Note: the PDK is modified. The flow below ran on IHP SG13G2 with a modified .lib file, in which the cells' delays, pin capacitances and power were randomly rescaled. The results are therefore not those of the original IHP SG13G2. The other PDK files (.lef, .gds, wire RC) are unchanged.

## src/rtl/fifo_read_ctrl.sv

```systemverilog
// Read-side controller for the synchronous byte FIFO: pops the FIFO, hides its 1-cycle read
// latency behind a 2-entry buffer and emits a valid/ready stream with packet framing.
// Optional beat counter port rd_count is present only when FIFO_RD_CNT_EN is defined.
module fifo_read_ctrl #(
   parameter int DATA_W  = 8,
   parameter int PKT_LEN = 4
) (
   input  logic              clk,
   input  logic              rst,
   input  logic              enable,
   input  logic              fifo_empty,
   output logic              fifo_read_en,
   input  logic [DATA_W-1:0] fifo_data_out,
   output logic              m_valid,
   output logic [DATA_W-1:0] m_data,
   output logic              m_last,
   input  logic              m_ready
`ifdef FIFO_RD_CNT_EN
   ,
   output logic [15:0]       rd_count
`endif
);

   // Stream handshake: a beat transfers in every cycle where m_valid && m_ready; while
   // m_valid is high and m_ready low, m_valid, m_data and m_last hold their values.

   localparam int CNT_W = (PKT_LEN > 1) ? $clog2(PKT_LEN) : 1;
   localparam logic [CNT_W-1:0] CNT_LAST = CNT_W'(PKT_LEN - 1);

   typedef enum logic [1:0] {
      S_EMPTY = 2'd0,
      S_ONE   = 2'd1,
      S_TWO   = 2'd2
   } state_t;

   state_t            state;
   state_t            state_next;
   logic              inflight;
   logic              push;
   logic              pop;
   logic [1:0]        occ;
   logic [2:0]        level;
   logic [DATA_W-1:0] head;
   logic [DATA_W-1:0] tail;
   logic [CNT_W-1:0]  cnt;

   assign occ     = state;
   assign push    = inflight;
   assign m_valid = (state != S_EMPTY);
   assign pop     = m_valid && m_ready;
   assign m_data  = head;
   assign m_last  = m_valid && (cnt == CNT_LAST);

   // Committed bytes after this cycle's pop; a new pop may only be issued while a slot remains.
   assign level        = {1'b0, occ} + {2'b00, inflight} - {2'b00, pop};
   assign fifo_read_en = !rst && enable && !fifo_empty && (level < 3'd2);

   always_ff @(posedge clk) begin
      if (rst) begin
         state    <= S_EMPTY;
         inflight <= 1'b0;
      end else begin
         state    <= state_next;
         inflight <= fifo_read_en;
      end
   end

   always_comb begin
      state_next = state;
      case (state)
         S_EMPTY: begin
            if (push) state_next = S_ONE;
         end
         S_ONE: begin
            if (push && !pop) begin
               state_next = S_TWO;
            end else if (pop && !push) begin
               state_next = S_EMPTY;
            end
         end
         S_TWO: begin
            if (pop) state_next = S_ONE;
         end
         default: state_next = S_EMPTY;
      endcase
   end

   // Buffer datapath: head is the oldest entry, tail only used when two entries are held.
   always_ff @(posedge clk) begin
      if (rst) begin
         head <= '0;
         tail <= '0;
      end else begin
         case (state)
            S_EMPTY: begin
               if (push) head <= fifo_data_out;
            end
            S_ONE: begin
               if (push && pop) begin
                  head <= fifo_data_out;
               end else if (push) begin
                  tail <= fifo_data_out;
               end
            end
            S_TWO: begin
               if (pop) head <= tail;
            end
            default: begin
               head <= head;
            end
         endcase
      end
   end

   always_ff @(posedge clk) begin
      if (rst) begin
         cnt <= '0;
      end else if (pop) begin
         if (cnt == CNT_LAST) begin
            cnt <= '0;
         end else begin
            cnt <= cnt + CNT_W'(1);
         end
      end
   end

`ifdef FIFO_RD_CNT_EN
   always_ff @(posedge clk) begin
      if (rst) begin
         rd_count <= 16'd0;
      end else if (pop) begin
         rd_count <= rd_count + 16'd1;
      end
   end
`endif

endmodule
```

## config.mk

```make
export PLATFORM = ihp-sg13g2
export DESIGN_NAME = fifo_read_ctrl
export DESIGN_NICKNAME = d
export VERILOG_FILES = /design/src/rtl/fifo_read_ctrl.sv
export SDC_FILE = /design/constraint.sdc
export NUM_CORES = 1
export LEC_CHECK = 0
export BUFFER_PORTS_ARGS = -buffer_cell sg13g2_buf_1
export CAP_MARGIN = 0
export CORE_AREA = 20 20 85 88
export CTS_CLUSTER_SIZE = 4
export DETAILED_ROUTE_END_ITERATION = 12
export DIE_AREA = 0 0 105 108
export LIB_FILES = /design/modified/sg13g2_stdcell_typ_1p20V_25C.lib
export PLACE_DENSITY_LB_ADDON = 0.25
export SLEW_MARGIN = 20
export SYNTH_ARGS = -nofsm -noshare
export SYNTH_HDL_FRONTEND = slang
export SYNTH_SLANG_ARGS = --single-unit
```

## constraint.sdc

```tcl
create_clock -name clk -period 0.8 [get_ports clk]
set_input_delay 0.12 -clock clk [delete_from_list [all_inputs] [get_ports clk]]
set_output_delay 0.12 -clock clk [all_outputs]
set_load 0.03 [all_outputs]
```

## ihp-sg13g2_excerpts/config.mk

```make
# Excerpt of ihp-sg13g2/config.mk
# The design's config.mk overrides what is set with ?=.
export DONT_USE_CELLS += \
sg13g2_lgcp_1 \
sg13g2_sighold \
sg13g2_slgcp_1 \
sg13g2_dfrbp_2
export CORE_MARGIN ?= 17.5
export PLACE_DENSITY ?= 0.65
export MIN_ROUTING_LAYER    ?= Metal2
export MAX_ROUTING_LAYER    ?= Metal5
```

## ihp-sg13g2_excerpts/tech.lef

```lef
# Excerpt of ihp-sg13g2/lef/sg13g2_tech.lef
LAYER Metal2
  TYPE ROUTING ;
  DIRECTION VERTICAL ;
  PITCH 0.48 ;
  WIDTH 0.20 ;
END Metal2
LAYER Metal3
  TYPE ROUTING ;
  DIRECTION HORIZONTAL ;
  PITCH 0.42 ;
  WIDTH 0.20 ;
END Metal3
LAYER Metal4
  TYPE ROUTING ;
  DIRECTION VERTICAL ;
  PITCH 0.48 ;
  WIDTH 0.20 ;
END Metal4
LAYER Metal5
  TYPE ROUTING ;
  DIRECTION HORIZONTAL ;
  PITCH 0.42 ;
  WIDTH 0.20 ;
END Metal5
# Excerpt of ihp-sg13g2/lef/sg13g2_stdcell.lef
SITE CoreSite
  CLASS CORE ;
  SIZE 0.48 BY 3.78 ;
END CoreSite
```

## ihp-sg13g2_excerpts/setRC.tcl

```tcl
# Excerpt of ihp-sg13g2/setRC.tcl
# Resistance in kohm and capacitance in pF, per um of wire. Final timing uses extracted values instead.
set_layer_rc -layer Metal2 -resistance 2.53519E-03 -capacitance 1.69121E-04
set_layer_rc -layer Metal3 -resistance 1.54329E-03 -capacitance 1.82832E-04
set_layer_rc -layer Metal4 -resistance 6.31424E-04 -capacitance 1.66454E-04
set_layer_rc -layer Metal5 -resistance 6.84051E-04 -capacitance 8.57431E-05
set_wire_rc -signal -resistance 2.07259E-03 -capacitance 1.73072E-04
set_wire_rc -clock -resistance 2.48603E-03 -capacitance 1.44812E-04
```

## ihp-sg13g2_excerpts/modified/cells.lib

```liberty
/* Modified .lib (not the original IHP SG13G2 values) */
/* Excerpt of the modified library that the flow read. Cells: for some kinds of gate, the type with
   the most total area after synthesis of run 1. It also covers part of the worst setup path after
   synthesis of run 1. Some of that path's arcs have their delay table, with only the index points
   near the path's slews and loads. Of an arc's conditions, only those that set its delay on the
   path are kept. The other tables are samples, cut to their first index points. Everything else is
   left out. */
/* /design/modified/sg13g2_stdcell_typ_1p20V_25C.lib (modified) */
library (sg13g2_stdcell_typ_1p20V_25C) {
  delay_model : table_lookup;
  capacitive_load_unit (1,pf);
  leakage_power_unit : "1pW";
  time_unit : "1ns";
  voltage_unit : "1V";
  nom_voltage : 1.2;
  power_lut_template (POWER_7x7ds1) {
    variable_1 : input_transition_time;
    variable_2 : total_output_net_capacitance;
  }
  lu_table_template (TIMING_DELAY_7x7ds1) {
    variable_1 : input_net_transition;
    variable_2 : total_output_net_capacitance;
  }
  power_lut_template (passive_POWER_7x1ds1) {
    variable_1 : input_transition_time;
  }
  cell (sg13g2_a21oi_1) {
    area : 9.072;
    cell_leakage_power : 57.2385;
    pin (Y) {
      direction : "output";
      function : "!((A1*A2)+B1)";
    }
    pin (A1) {
      direction : "input";
      capacitance : 0.00322489;
      rise_capacitance : 0.00319493;
      fall_capacitance : 0.00325485;
    }
    pin (A2) {
      direction : "input";
      capacitance : 0.00326295;
      rise_capacitance : 0.00331253;
      fall_capacitance : 0.00321338;
    }
    pin (B1) {
      direction : "input";
      capacitance : 0.00307977;
      rise_capacitance : 0.00315522;
      fall_capacitance : 0.00300434;
    }
  }
  cell (sg13g2_a22oi_1) {
    area : 10.8486;
    pin (Y) {
      direction : "output";
      function : "!((A1*A2)+(B1*B2))";
      timing () {
        related_pin : "A2";
        timing_sense : negative_unate;
        timing_type : combinational;
        when : "(A1 * B1)";
        cell_fall (TIMING_DELAY_7x7ds1) {
          index_1 ("0.0186, 0.0966, 0.174");
          index_2 ("0.001, 0.0234");
          values ( \
            "0.0304808, 0.0903118", \
            "0.0494998, 0.113831", \
            "0.0624388, 0.134407" \
          );
        }
      }
    }
    pin (A1) {
      direction : "input";
      capacitance : 0.00332086;
      rise_capacitance : 0.00329621;
      fall_capacitance : 0.00334552;
    }
    pin (A2) {
      direction : "input";
      capacitance : 0.00331239;
      rise_capacitance : 0.00336735;
      fall_capacitance : 0.00325743;
    }
    pin (B1) {
      direction : "input";
      capacitance : 0.00325052;
      rise_capacitance : 0.0033973;
      fall_capacitance : 0.00310375;
    }
    pin (B2) {
      direction : "input";
      capacitance : 0.00322647;
      rise_capacitance : 0.00329431;
      fall_capacitance : 0.00315864;
    }
  }
  cell (sg13g2_and3_1) {
    area : 12.7008;
    cell_leakage_power : 130.529;
    pin (X) {
      direction : "output";
      function : "(A*B*C)";
      timing () {
        related_pin : "A";
        timing_sense : positive_unate;
        timing_type : combinational;
        cell_rise (TIMING_DELAY_7x7ds1) {
          index_1 ("0.0186, 0.0966");
          index_2 ("0.001, 0.0234");
          values ( \
            "0.104284, 0.191989", \
            "0.141172, 0.229469" \
          );
        }
      }
    }
    pin (A) {
      direction : "input";
      capacitance : 0.00261179;
      rise_capacitance : 0.00260446;
      fall_capacitance : 0.00261911;
    }
    pin (B) {
      direction : "input";
      capacitance : 0.00258984;
      rise_capacitance : 0.00263323;
      fall_capacitance : 0.00254646;
    }
    pin (C) {
      direction : "input";
      capacitance : 0.00259815;
      rise_capacitance : 0.00265391;
      fall_capacitance : 0.0025424;
    }
  }
  cell (sg13g2_buf_2) {
    area : 9.072;
    cell_leakage_power : 132.528;
    pin (X) {
      direction : "output";
      function : "A";
    }
    pin (A) {
      direction : "input";
      capacitance : 0.00264545;
      rise_capacitance : 0.00268963;
      fall_capacitance : 0.00260128;
    }
  }
  cell (sg13g2_buf_4) {
    area : 14.5152;
    pin (X) {
      direction : "output";
      function : "A";
      timing () {
        related_pin : "A";
        timing_sense : positive_unate;
        timing_type : combinational;
        cell_fall (TIMING_DELAY_7x7ds1) {
          index_1 ("0.0186, 0.0966, 0.174");
          index_2 ("0.001, 0.0936, 0.156");
          values ( \
            "0.046209, 0.093718, 0.119924", \
            "0.0738854, 0.122141, 0.148462", \
            "0.0921485, 0.141948, 0.168246" \
          );
        }
      }
    }
    pin (A) {
      direction : "input";
      capacitance : 0.00373917;
      rise_capacitance : 0.00389779;
      fall_capacitance : 0.00358056;
    }
  }
  cell (sg13g2_dfrbpq_1) {
    area : 48.9888;
    cell_leakage_power : 352.256;
    pin (Q) {
      direction : "output";
      function : "IQ";
      timing () {
        related_pin : "CLK";
        timing_sense : non_unate;
        timing_type : rising_edge;
        cell_rise (TIMING_DELAY_7x7ds1) {
          index_1 ("0.0186, 0.0966, 0.174");
          index_2 ("0.001, 0.0234, 0.039");
          values ( \
            "0.14537, 0.206047, 0.246331", \
            "0.180311, 0.241523, 0.281915", \
            "0.204183, 0.265283, 0.305664" \
          );
        }
      }
    }
    pin (CLK) {
      direction : "input";
      capacitance : 0.00362828;
      rise_capacitance : 0.00388985;
      fall_capacitance : 0.00332312;
      internal_power () {
        rise_power (passive_POWER_7x1ds1) {
          index_1 ("0.0186, 0.0966");
          values ( \
            "0.0166807, 0.0160974" \
          );
        }
      }
    }
    pin (D) {
      direction : "input";
      capacitance : 0.0018597;
      rise_capacitance : 0.00184648;
      fall_capacitance : 0.00187293;
    }
    pin (RESET_B) {
      direction : "input";
      capacitance : 0.00666352;
      rise_capacitance : 0.00667653;
      fall_capacitance : 0.00665268;
    }
    ff (IQ,IQN) {
      clear : "RESET_B'";
      clocked_on : "CLK";
      next_state : "D";
    }
  }
  cell (sg13g2_inv_1) {
    area : 5.4432;
    cell_leakage_power : 37.8019;
    pin (Y) {
      direction : "output";
      function : "!(A)";
      timing () {
        related_pin : "A";
        timing_sense : negative_unate;
        timing_type : combinational;
        cell_rise (TIMING_DELAY_7x7ds1) {
          index_1 ("0.0186, 0.0966, 0.174");
          index_2 ("0.001, 0.0234, 0.039");
          values ( \
            "0.0228268, 0.0942356, 0.142232", \
            "0.0442151, 0.141391, 0.1913", \
            "0.0548998, 0.178743, 0.234473" \
          );
        }
      }
    }
    pin (A) {
      direction : "input";
      capacitance : 0.00298215;
      rise_capacitance : 0.00303597;
      fall_capacitance : 0.00292834;
    }
  }
  cell (sg13g2_mux2_1) {
    area : 18.144;
    cell_leakage_power : 155.194;
    pin (X) {
      direction : "output";
      function : "(!S*A0)+(S*A1)";
      timing () {
        related_pin : "S";
        timing_sense : negative_unate;
        timing_type : combinational;
        when : "(A0 * !A1)";
        cell_rise (TIMING_DELAY_7x7ds1) {
          index_1 ("0.0186, 0.0966");
          index_2 ("0.001, 0.0234");
          values ( \
            "0.0716484, 0.114578", \
            "0.0922951, 0.13529" \
          );
        }
      }
      internal_power () {
        related_pin : "S";
        rise_power (POWER_7x7ds1) {
          index_1 ("0.0186, 0.0966, 0.174");
          index_2 ("0.001, 0.0234, 0.039");
          values ( \
            "0.0100752, 0.0104977, 0.0105282", \
            "0.00997383, 0.0103749, 0.0104397", \
            "0.0099392, 0.0102617, 0.01033" \
          );
        }
      }
    }
    pin (A0) {
      direction : "input";
      capacitance : 0.00291958;
      rise_capacitance : 0.00296416;
      fall_capacitance : 0.00287498;
    }
    pin (A1) {
      direction : "input";
      capacitance : 0.00302884;
      rise_capacitance : 0.00307325;
      fall_capacitance : 0.00298444;
    }
    pin (S) {
      direction : "input";
      capacitance : 0.00530283;
      rise_capacitance : 0.00535142;
      fall_capacitance : 0.00525423;
    }
  }
  cell (sg13g2_nand2_1) {
    area : 7.2576;
    cell_leakage_power : 51.1847;
    pin (Y) {
      direction : "output";
      function : "!(A*B)";
      timing () {
        related_pin : "A";
        timing_sense : negative_unate;
        timing_type : combinational;
        cell_rise (TIMING_DELAY_7x7ds1) {
          index_1 ("0.0186, 0.0966, 0.174");
          index_2 ("0.001, 0.0234");
          values ( \
            "0.0172657, 0.0660138", \
            "0.0332163, 0.0984299", \
            "0.0411763, 0.124114" \
          );
        }
      }
      internal_power () {
        related_pin : "B";
        rise_power (POWER_7x7ds1) {
          index_1 ("0.0186, 0.0966, 0.174");
          index_2 ("0.001, 0.0234");
          values ( \
            "0.00224424, 0.00241398", \
            "0.00206872, 0.00225736", \
            "0.00220257, 0.00218641" \
          );
        }
      }
    }
    pin (A) {
      direction : "input";
      capacitance : 0.00271277;
      rise_capacitance : 0.00275198;
      fall_capacitance : 0.00267357;
    }
    pin (B) {
      direction : "input";
      capacitance : 0.00279943;
      rise_capacitance : 0.00291027;
      fall_capacitance : 0.00268859;
    }
  }
  cell (sg13g2_nor2b_1) {
    area : 9.072;
    cell_leakage_power : 69.0367;
    pin (Y) {
      direction : "output";
      function : "!(A+!B_N)";
      timing () {
        related_pin : "B_N";
        timing_sense : positive_unate;
        timing_type : combinational;
        cell_rise (TIMING_DELAY_7x7ds1) {
          index_1 ("0.0186, 0.0966");
          index_2 ("0.001, 0.0234");
          values ( \
            "0.084112, 0.237743", \
            "0.123352, 0.277272" \
          );
        }
      }
    }
    pin (A) {
      direction : "input";
      capacitance : 0.00391746;
      rise_capacitance : 0.00401649;
      fall_capacitance : 0.00381844;
    }
    pin (B_N) {
      direction : "input";
      capacitance : 0.00303635;
      rise_capacitance : 0.00307681;
      fall_capacitance : 0.00299589;
    }
  }
  cell (sg13g2_o21ai_1) {
    area : 9.072;
    cell_leakage_power : 81.0496;
    pin (Y) {
      direction : "output";
      function : "!((A1+A2)*B1)";
      timing () {
        related_pin : "A1";
        timing_sense : negative_unate;
        timing_type : combinational;
        cell_rise (TIMING_DELAY_7x7ds1) {
          index_1 ("0.0186, 0.0966");
          index_2 ("0.001, 0.0234");
          values ( \
            "0.0481259, 0.161011", \
            "0.0686508, 0.184343" \
          );
        }
      }
    }
    pin (A1) {
      direction : "input";
      capacitance : 0.00364127;
      rise_capacitance : 0.00374131;
      fall_capacitance : 0.00354123;
    }
    pin (A2) {
      direction : "input";
      capacitance : 0.00360785;
      rise_capacitance : 0.00380974;
      fall_capacitance : 0.00340595;
    }
    pin (B1) {
      direction : "input";
      capacitance : 0.0034664;
      rise_capacitance : 0.00356359;
      fall_capacitance : 0.00336921;
    }
  }
  cell (sg13g2_or2_1) {
    area : 9.072;
    cell_leakage_power : 63.1923;
    pin (X) {
      direction : "output";
      function : "(A+B)";
      timing () {
        related_pin : "A";
        timing_sense : positive_unate;
        timing_type : combinational;
        cell_rise (TIMING_DELAY_7x7ds1) {
          index_1 ("0.0186, 0.0966");
          index_2 ("0.001, 0.0234, 0.039");
          values ( \
            "0.0383294, 0.0831919, 0.112726", \
            "0.0636007, 0.108819, 0.13839" \
          );
        }
      }
    }
    pin (A) {
      direction : "input";
      capacitance : 0.00306125;
      rise_capacitance : 0.00304953;
      fall_capacitance : 0.00307296;
    }
    pin (B) {
      direction : "input";
      capacitance : 0.00284843;
      rise_capacitance : 0.00291271;
      fall_capacitance : 0.00278413;
    }
  }
  cell (sg13g2_tiehi) {
    area : 7.2576;
    cell_leakage_power : 33.6783;
    pin (L_HI) {
      direction : "output";
      function : "1";
    }
  }
  cell (sg13g2_xor2_1) {
    area : 14.5152;
    cell_leakage_power : 158.943;
    pin (X) {
      direction : "output";
      function : "(A^B)";
      timing () {
        related_pin : "A";
        timing_sense : non_unate;
        timing_type : combinational;
        cell_rise (TIMING_DELAY_7x7ds1) {
          index_1 ("0.0186, 0.0966");
          index_2 ("0.001, 0.0234");
          values ( \
            "0.0446319, 0.144907", \
            "0.0663781, 0.170063" \
          );
        }
      }
    }
    pin (A) {
      direction : "input";
      capacitance : 0.00557291;
      rise_capacitance : 0.00563924;
      fall_capacitance : 0.00550657;
    }
    pin (B) {
      direction : "input";
      capacitance : 0.00498154;
      rise_capacitance : 0.00506027;
      fall_capacitance : 0.00490282;
    }
  }
}
```

(results with the modified .lib)
Use of the excerpt's cells after synthesis of run 1

Cells by type:

| library cell    | count | area (µm²) |
|---|---|---|
| dfrbpq_1        | 21    | 1028.8 |
| mux2_1          | 16    | 290.3 |
| nand2_1         | 19    | 137.9 |
| a21oi_1         | 13    | 117.9 |
| nor2b_1         | 10    | 90.7 |
| xor2_1          | 2     | 29.0 |
| buf_2           | 2     | 18.1 |
| o21ai_1         | 2     | 18.1 |
| or2_1           | 2     | 18.1 |
| buf_4           | 1     | 14.5 |
| and3_1          | 1     | 12.7 |
| a22oi_1         | 1     | 10.8 |
| tiehi           | 1     | 7.3 |
| inv_1           | 1     | 5.4 |
| other types (7) | 14    | 125.2 |
| total           | 106   | 1925.0 |

Cell delays on the worst setup path before layout of run 1

No wires, ideal clock.

Kind: reg-to-reg
Clock arrival at the launching flip-flop: 0.0000 ns

Arc by arc:

| library cell | timing arc | edges        | input transition (ns) | load (pF) | cell delay (ns) | arrival at the output (ns) |
|---|---|---|---|---|---|---|
| dfrbpq_1     | CLK to Q   | rise to rise | 0.0000                | 0.0172    | 0.1807          | 0.1807 |
| nor2b_2      | B_N to Y   | rise to rise | 0.0736                | 0.0121    | 0.1617          | 0.3425 |
| a22oi_1      | A2 to Y    | rise to fall | 0.0912                | 0.0036    | 0.0556          | 0.3980 |
| buf_4        | A to X     | fall to fall | 0.0416                | 0.0420    | 0.0755          | 0.4735 |
| mux2_1       | S to X     | fall to rise | 0.0346                | 0.0031    | 0.0799          | 0.5534 |
| nor2b_1      | B_N to Y   | rise to rise | 0.0230                | 0.0018    | 0.0921          | 0.6455 |

Arrival: 0.6455 ns
Data required time: 0.6809 ns
Setup slack: 0.0354 ns

(results with the modified .lib)
==> flow_summary.json, run 1 <==
{
  "status": "finished with violations",
  "violations": "setup timing",
  "num-nets-final": 187,
  "synth_seq_cells": 21,
  "setup_viol": 15,
  "fin_util_pct": 61.8,
  "drt_iter0_markers": 87,
  "routed_via_density": 4.99,
  "synth_cell_types": 21,
  "p_leak_nw": 68.0,
  "finalHoldViolations": 0,
  "cp.arrival_ps": 730,
  "gp_congestion": 0.483,
  "cts_sinks": 21,
  "crit_path_end_kind": "primary output",
  "synthCells": 106,
  "nFillCells": 225,
  "numPortBuffers": 23,
  "core-area_sq_mm": 0.00416,
  "ys_warn_count": 1,
  "ys_seq_area_share_pct": 53.4,
  "chipWidth_um": 105,
  "startpoint_type": "flop",
  "slew-limit-headroom_pct": 92.8,
  "wl_per_cell_um": 20.9,
  "post-place-ws_ps": 3.08,
  "initial_utilization_pct": 46.2,
  "root_buffer": "buf_2",
  "fin_crit_sh_pct": 107,
  "drv_fanout": 0,
  "synth_area_sq_mm": 0.00193,
  "period_minus_slack_ps": 853,
  "grt_usage_pct": 4.74,
  "pin_count": 24,
  "ir_worst_vdd_v": 0.00675,
  "first_pass_iters": 4,
  "vias": 874,
  "cts_hold_buf": 0,
  "holdWs_ps": 91.3,
  "fin_skew_ps": 13.2,
  "avgSynthCellArea_sq_um": 18.2,
  "worst-endpoint-required_ps": 680,
  "tap_cells": 0,
  "layout_setup_ws_ps": -52.9,
  "diodes": 0,
  "die-height_um": 108,
  "path_max_fanout": 2,
  "grt_max_degree": 9,
  "placementRows": 17,
  "worstSetupPathType": "flop to primary output",
  "cts_tree": "done",
  "clk_path_buf_depth": 2,
  "path_clk_slew_ps": 70,
  "most-common-layout-cells": "35 x buf_1, 21 x tiehi, 18 x nand2_1, 18 x dfrbpq_1, 16 x mux2_1",
  "layout-drive-gt1-share_pct": 16.6,
  "max_cap_viol_count": 0,
  "worst_pin_slew_ps": 179,
  "grt_pass1_wl_um": 5830,
  "antenna_left": 0,
  "p_total_mw": 2.92,
  "clk-insertion-delay-late_ps": 150,
  "hold_class": "input pin to flop",
  "die_area_sq_mm": 0.0113,
  "final_common_cell": "buf_1",
  "rsz0062_at_grt": "true",
  "antenna_found_initial": 0,
  "cts-htree-levels": 2,
  "drc": 0,
  "area_delta_synth_final_pct": 33.6,
  "hpwl_um": 2610,
  "drt-total-wl_um": 3660,
  "overflow": 0,
  "fmax_mhz": 1170,
  "finalMaxSlewViolations": 0,
  "grt_pass1_vias": 934,
  "power.density_mw_per_mm2": 1130,
  "cts_buffers": 5
}
metrics by stage:
step / area, sq um / instances / TNS, ps
final: 2570 / 175 / -393
after global routing: 2570 / 175 / -926
after CTS: 2500 / 176 / -1.95
after detailed placement: 2310 / 156 / 0
after global placement: 2310 / 156 / 0
after floorplan: 2070 / 126 / 0
final timing paths:
path / start / to / slack, ps / cells past startpoint
setup / recovery: inflight / fifo_read_en / -50 / 5
hold / removal: fifo_data_out[0] / tail[0] / 90 / 3
setup reg to reg: occ[0] / tail[3] / -50 / 5
hold reg to reg: tail[7] / tail[7] / 260 / 2
cells by family (layout without fill, tap and decap cells):
logic type | count (synthesis) | count (layout) | synth area share, %
and+or+nand+nor | 43 | 43 | 18.6
DFF | 21 | 21 | 53.4
AOI/OAI and AO/OA | 17 | 17 | 8.29
muxes | 16 | 16 | 15.1
buffers and inverters | 6 | 55 | 2.73
xor gates and xnor gates | 2 | 2 | 1.51
other | 1 | 21 | 0.377
report_power, final:
group          total (mW)  internal (mW)  switching [mW]
clock               0.543          0.256           0.287
combinational       0.187         0.0915          0.0958
sequential           2.19           2.18         0.00958
layout make-up:
class                      instances  area, sq um  area share (%)
clock buffer                       8         88.9            3.46
inverter                           1         5.44           0.212
multi-input combinational         78          860            33.4
sequential                        21         1030            40.2
tie                               21          152            5.92
timing repair buffer              46          432            16.8
cell usage after synthesis:
| cell | count | area, sq um |
|---|---|---|
| dfrbpq_1 | 21 | 1030 |
| nand2_1 | 19 | 138 |
| mux2_1 | 16 | 290 |
| a21oi_1 | 13 | 118 |
| nor2b_1 | 10 | 90.7 |
| nand2b_1 | 4 | 36.3 |
| nor2_1 | 3 | 21.8 |
| buf_1 | 2 | 14.5 |
| buf_2 | 2 | 18.1 |
| nand3_1 | 2 | 18.1 |
| o21ai_1 | 2 | 18.1 |
| or2_1 | 2 | 18.1 |
| xor2_1 | 2 | 29.0 |
| a21o_1 | 1 | 12.7 |
| a22oi_1 | 1 | 10.8 |
| and2_1 | 1 | 9.07 |
| and3_1 | 1 | 12.7 |
| buf_4 | 1 | 14.5 |
| inv_1 | 1 | 5.44 |
| nor2b_2 | 1 | 12.7 |
| tiehi | 1 | 7.26 |
repair_timing:
item / CTS / global route
setup buffers: 12 / 3
gates cloned: 0 / 0
pin swaps: 4 / 2
endpoints found under the setup margin: 13 / 21
resized for setup: 8 / 14
flip-flops by register name (all words and copies together) (netlist names):
register / flops
m_data: 8
tail: 8
cnt: 2
occ: 2
inflight: 1
worst max-delay path, stage by stage (launching register included):
cell and delay, ps:
dfrbpq_2 180, buf_2 60, o21ai_1 70, nand3_1 100
a21oi_1 70, buf_2 100
per-layer routing:
| metal | track usage [%] | vias up | routed length, um |
|---|---|---|---|
| Metal5 | 0 | - | 0 |
| Metal1 | - | 483 | - |
| Metal4 | 0 | 0 | 71 |
| Metal2 | 13.1 | 378 | 2210 |
| Metal3 | 6.57 | 13 | 1380 |
Power figures use the tool's default switching activity.
==> run 2, diff against run 1 <==
==> constraint.sdc (replaced) <==
create_clock -name clk -period 0.8 [get_ports clk]
set_input_delay 0.04 -clock clk [delete_from_list [all_inputs] [get_ports clk]]
set_output_delay 0.04 -clock clk [all_outputs]
set_load 0.03 [all_outputs]
(results with the modified .lib)
==> flow_summary.json, run 2 (same netlist as run 1, synthesis figures left out) <==
{
  "drc": 0,
  "wl_per_cell_um": 19.4,
  "max_cap_viol_count": 0,
  "worstSetupPathType": "flop to flop",
  "grt_pass1_wl_um": 5140,
  "area_delta_synth_final_pct": 28.0,
  "routed_via_density": 4.87,
  "combPwrFrac_pct": 6.0,
  "path_clk_slew_ps": 60,
  "finalHoldViolations": 0,
  "cp_num_buf_inv": 1,
  "crit_chain": "nor2b_2, a22oi_1, buf_8, mux2_1, nor2b_2",
  "chipWidth_um": 105,
  "layout-drive-gt1-share_pct": 16.4,
  "pwr-share-clk_pct": 18.3,
  "period_minus_slack_ps": 772,
  "cts_tree": "done",
  "slowest_stage": "dfrbpq_2",
  "finalMaxSlewViolations": 0,
  "instances_no_fill": 165,
  "diodes": 0,
  "grt_max_degree": 9,
  "cts-htree-levels": 2,
  "die_area_sq_mm": 0.0113,
  "fin_crit_sh_pct": 96.5,
  "pin_count": 24,
  "dp.cells": 153,
  "worst-endpoint-required_ps": 830,
  "hold_class": "input pin to flop",
  "overflow": 0,
  "fin_util_pct": 59.2,
  "antenna_left": 0,
  "nFillCells": 233,
  "timing.rr.start": "inflight",
  "die-height_um": 108,
  "power.density_mw_per_mm2": 1170,
  "first_pass_iters": 3,
  "ir_worst_vdd_v": 0.00580,
  "cts_hold_buf": 0,
  "antenna_found_initial": 0,
  "setup_viol": 0,
  "core-area_sq_mm": 0.00416,
  "min_to": "inflight",
  "status": "completed",
  "clk-insertion-delay-late_ps": 150,
  "slowest_delay_ps": 190,
  "root_buffer": "buf_2",
  "r2r_cells": 5,
  "power.internal_mw": 2.52,
  "regArea_sq_mm": 0.00103,
  "layout_setup_ws_ps": 27.9,
  "rsz0062_at_grt": "true",
  "drt_iter0_markers": 23,
  "post-place-ws_ps": 20.9,
  "swShare_pct": 12.8,
  "slew-limit-headroom_pct": 93.2,
  "grt_pass1_vias": 859,
  "metal3_length_um": 1350,
  "cts_buffers": 5,
  "wl_metal4_um": 43,
  "highest_layer": "Metal4",
  "gp_congestion": 0.482,
  "vias": 804,
  "worst_pin_slew_ps": 169,
  "p_leak_nw": 70.1,
  "fmax_mhz": 1300,
  "grt_usage_pct": 4.24,
  "final_common_cell": "buf_1",
  "fin_skew_ps": 11.8,
  "holdWs_ps": 1.59,
  "crit_path_end_kind": "flop",
  "numPortBuffers": 23,
  "wl_metal2_um": 1810,
  "drt-total-wl_um": 3200,
  "whs_path_depth": 3,
  "multi_input_area_sq_um": 860,
  "holdCritStartpoint": "enable",
  "hpwl_um": 2480,
  "num-nets-final": 177,
  "pwr-share-seq_pct": 75.7,
  "placementRows": 17,
  "r2r_slack_ps": 30,
  "p_switching_mw": 0.370,
  "cts_sinks": 21,
  "drv_fanout": 0,
  "clk_path_buf_depth": 2,
  "most-common-layout-cells": "27 x buf_1, 21 x tiehi, 18 x nand2_1, 18 x dfrbpq_1, 16 x mux2_1",
  "initial_utilization_pct": 46.2,
  "path_max_fanout": 8,
  "tap_cells": 0,
  "worst_path_dominant_cell_family": "simple AND/OR/NAND/NOR gates",
  "cpMostUsedCell": "nor2b_2",
  "cp.arrival_ps": 800,
  "startpoint_type": "flop",
  "rr_endpoint": "m_data[1]"
}
## run 2: tightest hold or removal path, delay by kind of cell
family	cells	cell delay [ps]
and+or+nand+nor	1	30
AOI/OAI and AO/OA	1	20
buffers and inverters	1	40
## run 2: stage by stage
stage	total power, mW	cell area (sq um)	setup TNS, ps
after floorplan	2.33	2070	0
after global placement	2.38	2280	0
after detailed placement	2.38	2280	0
after CTS	2.88	2390	0
after global routing	2.95	2460	-64.2
final	2.89	2460	0
## run 2: power groups by stage
stage               sequential (mW)  combinational (mW)  clock [mW]
finish                         2.19               0.173       0.527
detailed placement             2.22               0.161           0
global route                   2.18               0.190       0.580
CTS                            2.18               0.163       0.538
global placement               2.22               0.158           0
floorplan                      2.23               0.101           0
## run 2: worst max-delay path by stage
stage	startpoint	to	slack, ps	cells past startpoint
5_1_grt	inflight	m_data[3]	-20	5
3_5_place_dp	inflight	m_data[1]	20	5
3_3_place_gp	inflight	m_data[6]	40	5
4_1_cts	inflight	m_data[1]	0.9	5
6_report	inflight	m_data[1]	30	5
2_1_floorplan	inflight	m_data[0]	40	5
## run 2: metal layers
metal	GRT usage (%)	up-vias
Metal5	0	-
Metal2	11.0	336
Metal4	0	0
Metal3	6.44	4
Metal1	-	464
## run 2: repair_timing
action                                 4_1_cts  5_1_grt
setup buffers                                1        3
setup endpoints to repair                    6       18
pin swaps                                    0        3
endpoints found under the hold margin        0        0
resized for setup                            4       11
## run 2: final cells by class
type                    instances  area share (%)
clock buffers                   8            3.61
tie cells                      21            6.19
flip-flops and latches         21            42.0
multi-input cells              78            34.9
repair buffers                 36            13.1
inverters                       1           0.221
==> run 3, diff against run 2 <==
--- a/config.mk
+++ b/config.mk
@@ -13,6 +13,7 @@
 export DIE_AREA = 0 0 105 108
 export LIB_FILES = /design/modified/sg13g2_stdcell_typ_1p20V_25C.lib
 export PLACE_DENSITY_LB_ADDON = 0.25
+export SETUP_SLACK_MARGIN = 0.15
 export SLEW_MARGIN = 20
 export SYNTH_ARGS = -nofsm -noshare
 export SYNTH_HDL_FRONTEND = slang
(results with the modified .lib)
==> flow_summary.json, run 3 (same netlist as run 1, synthesis figures left out) <==
{
  "most-common-layout-cells": "34 x buf_1, 21 x tiehi, 18 x dfrbpq_1, 16 x mux2_1, 10 x nand2_1",
  "holdCritStartpoint": "fifo_data_out[5]",
  "antenna_left": 0,
  "fin_crit_sh_pct": 96.1,
  "cts_tree": "done",
  "worstSetupPathType": "flop to flop",
  "drt_iter0_markers": 65,
  "hpwl_um": 2530,
  "p_leak_nw": 64.6,
  "cp_num_buf_inv": 2,
  "worst-endpoint-required_ps": 840,
  "nFillCells": 232,
  "finalHoldViolations": 0,
  "chipWidth_um": 105,
  "worst_pin_slew_ps": 198,
  "drc": 0,
  "p_total_mw": 2.91,
  "crit_chain": "nor2b_2, buf_2, and2_1, buf_8, nand2_2, a21oi_2",
  "cts_buffers": 5,
  "hold_class": "input pin to flop",
  "first_pass_iters": 4,
  "clk_path_buf_depth": 2,
  "clk-insertion-delay-late_ps": 150,
  "die_area_sq_mm": 0.0113,
  "cp.arrival_ps": 810,
  "routed_via_density": 4.97,
  "cts_hold_buf": 0,
  "slew-limit-headroom_pct": 92.1,
  "vias": 859,
  "status": "completed",
  "period_minus_slack_ps": 769,
  "finalMaxSlewViolations": 0,
  "gp_congestion": 0.489,
  "grt_max_degree": 9,
  "path_clk_slew_ps": 60,
  "power.density_mw_per_mm2": 1100,
  "drv_fanout": 0,
  "slowest_delay_ps": 190,
  "whs_path_depth": 3,
  "instances_no_fill": 173,
  "overflow": 0,
  "setup_viol": 0,
  "startpoint_type": "flop",
  "diodes": 0,
  "core-area_sq_mm": 0.00416,
  "dp.cells": 154,
  "timing.rr.start": "inflight",
  "area_delta_synth_final_pct": 37.5,
  "crit_path_end_kind": "flop",
  "antenna_found_initial": 0,
  "ir_worst_vdd_v": 0.00786,
  "r2r_slack_ps": 30,
  "placementRows": 17,
  "slowest_stage": "dfrbpq_2",
  "rr_endpoint": "tail[6]",
  "min_to": "tail[5]",
  "tap_cells": 0,
  "wl_per_cell_um": 19.7,
  "pin_count": 24,
  "die-height_um": 108,
  "cts-htree-levels": 2,
  "layout-drive-gt1-share_pct": 26.0,
  "max_cap_viol_count": 0,
  "grt_usage_pct": 4.52,
  "fin_skew_ps": 10.9,
  "drt-total-wl_um": 3410,
  "worst_path_dominant_cell_family": "simple AND/OR/NAND/NOR gates",
  "numPortBuffers": 23,
  "initial_utilization_pct": 46.2,
  "grt_pass1_vias": 899,
  "grt_pass1_wl_um": 5460,
  "fmax_mhz": 1300,
  "cts_sinks": 21,
  "r2r_cells": 6,
  "final_common_cell": "buf_1",
  "root_buffer": "buf_2",
  "num-nets-final": 185,
  "path_max_fanout": 8,
  "rsz0062_at_grt": "true"
}
[run 3: cell count changes in the layout (fill, tap and decap cells not counted), moves of 4 or more]
cell,delta
buf_8,+4
a21oi_1,-8
buf_1,+7
nand2_2,+8
a21oi_2,+8
nand2_1,-8
[run 3: layout make-up]
cell class | instances | area [sq um] | share of cell area (%)
Sequential cell | 21 | 1030 | 39.1
Multi-Input combinational cell | 78 | 936 | 35.4
Timing Repair Buffer | 44 | 430 | 16.2
Tie cell | 21 | 152 | 5.76
Clock buffer | 8 | 88.9 | 3.36
Inverter | 1 | 5.44 | 0.206
[run 3: through the flow]
stage / util, % / instance area, sq um / hold slack, ps / TNS, ps / setup slack, ps
after global routing: 63.6 / 2650 / 5.89 / -3.01 / -1.62
after detailed placement: 56.2 / 2340 / 165 / -4.33 / -2.24
after global placement: 56.2 / 2340 / 162 / 0 / 38.6
after CTS: 60.9 / 2540 / 8.06 / 0 / 39.2
final: 63.6 / 2650 / 15.2 / 0 / 31.2
after floorplan: - / 2120 / 115 / 0 / 61.3
[run 3: worst max-delay path by stage]
stage,cells after the start,slack [ps],to,startpoint
4_1_cts,5,40,m_data[7],inflight
3_5_place_dp,5,-2,m_data[7],inflight
6_report,6,30,tail[6],inflight
3_3_place_gp,5,40,m_data[0],inflight
5_1_grt,4,-2,m_last,occ[1]
2_1_floorplan,5,60,m_data[0],inflight
[run 3: layer usage]
metal / global-route usage [%] / wire length (um)
Metal5: 0 / 0
Metal4: 0 / 78
Metal3: 6.83 / 1470
Metal2: 11.8 / 1860
[run 3: worst reg2reg max path: stages (launching register included)]
cell and delay (ps):
dfrbpq_2 190, nor2b_2 130, buf_2 70, and2_1 120, buf_8 80, nand2_2 40
a21oi_2 40
[run 3: repair_timing]
item / CTS / global route
setup buffers: 8 / 3
setup endpoints to repair: 22 / 24
gates resized for setup: 13 / 14
pin swaps: 1 / 4
[run 3: power breakdown]
part           internal (mW)  switching (mW)
clock                  0.255           0.276
combinational         0.0914          0.0948
sequential              2.18          0.0100
total                   2.52           0.381
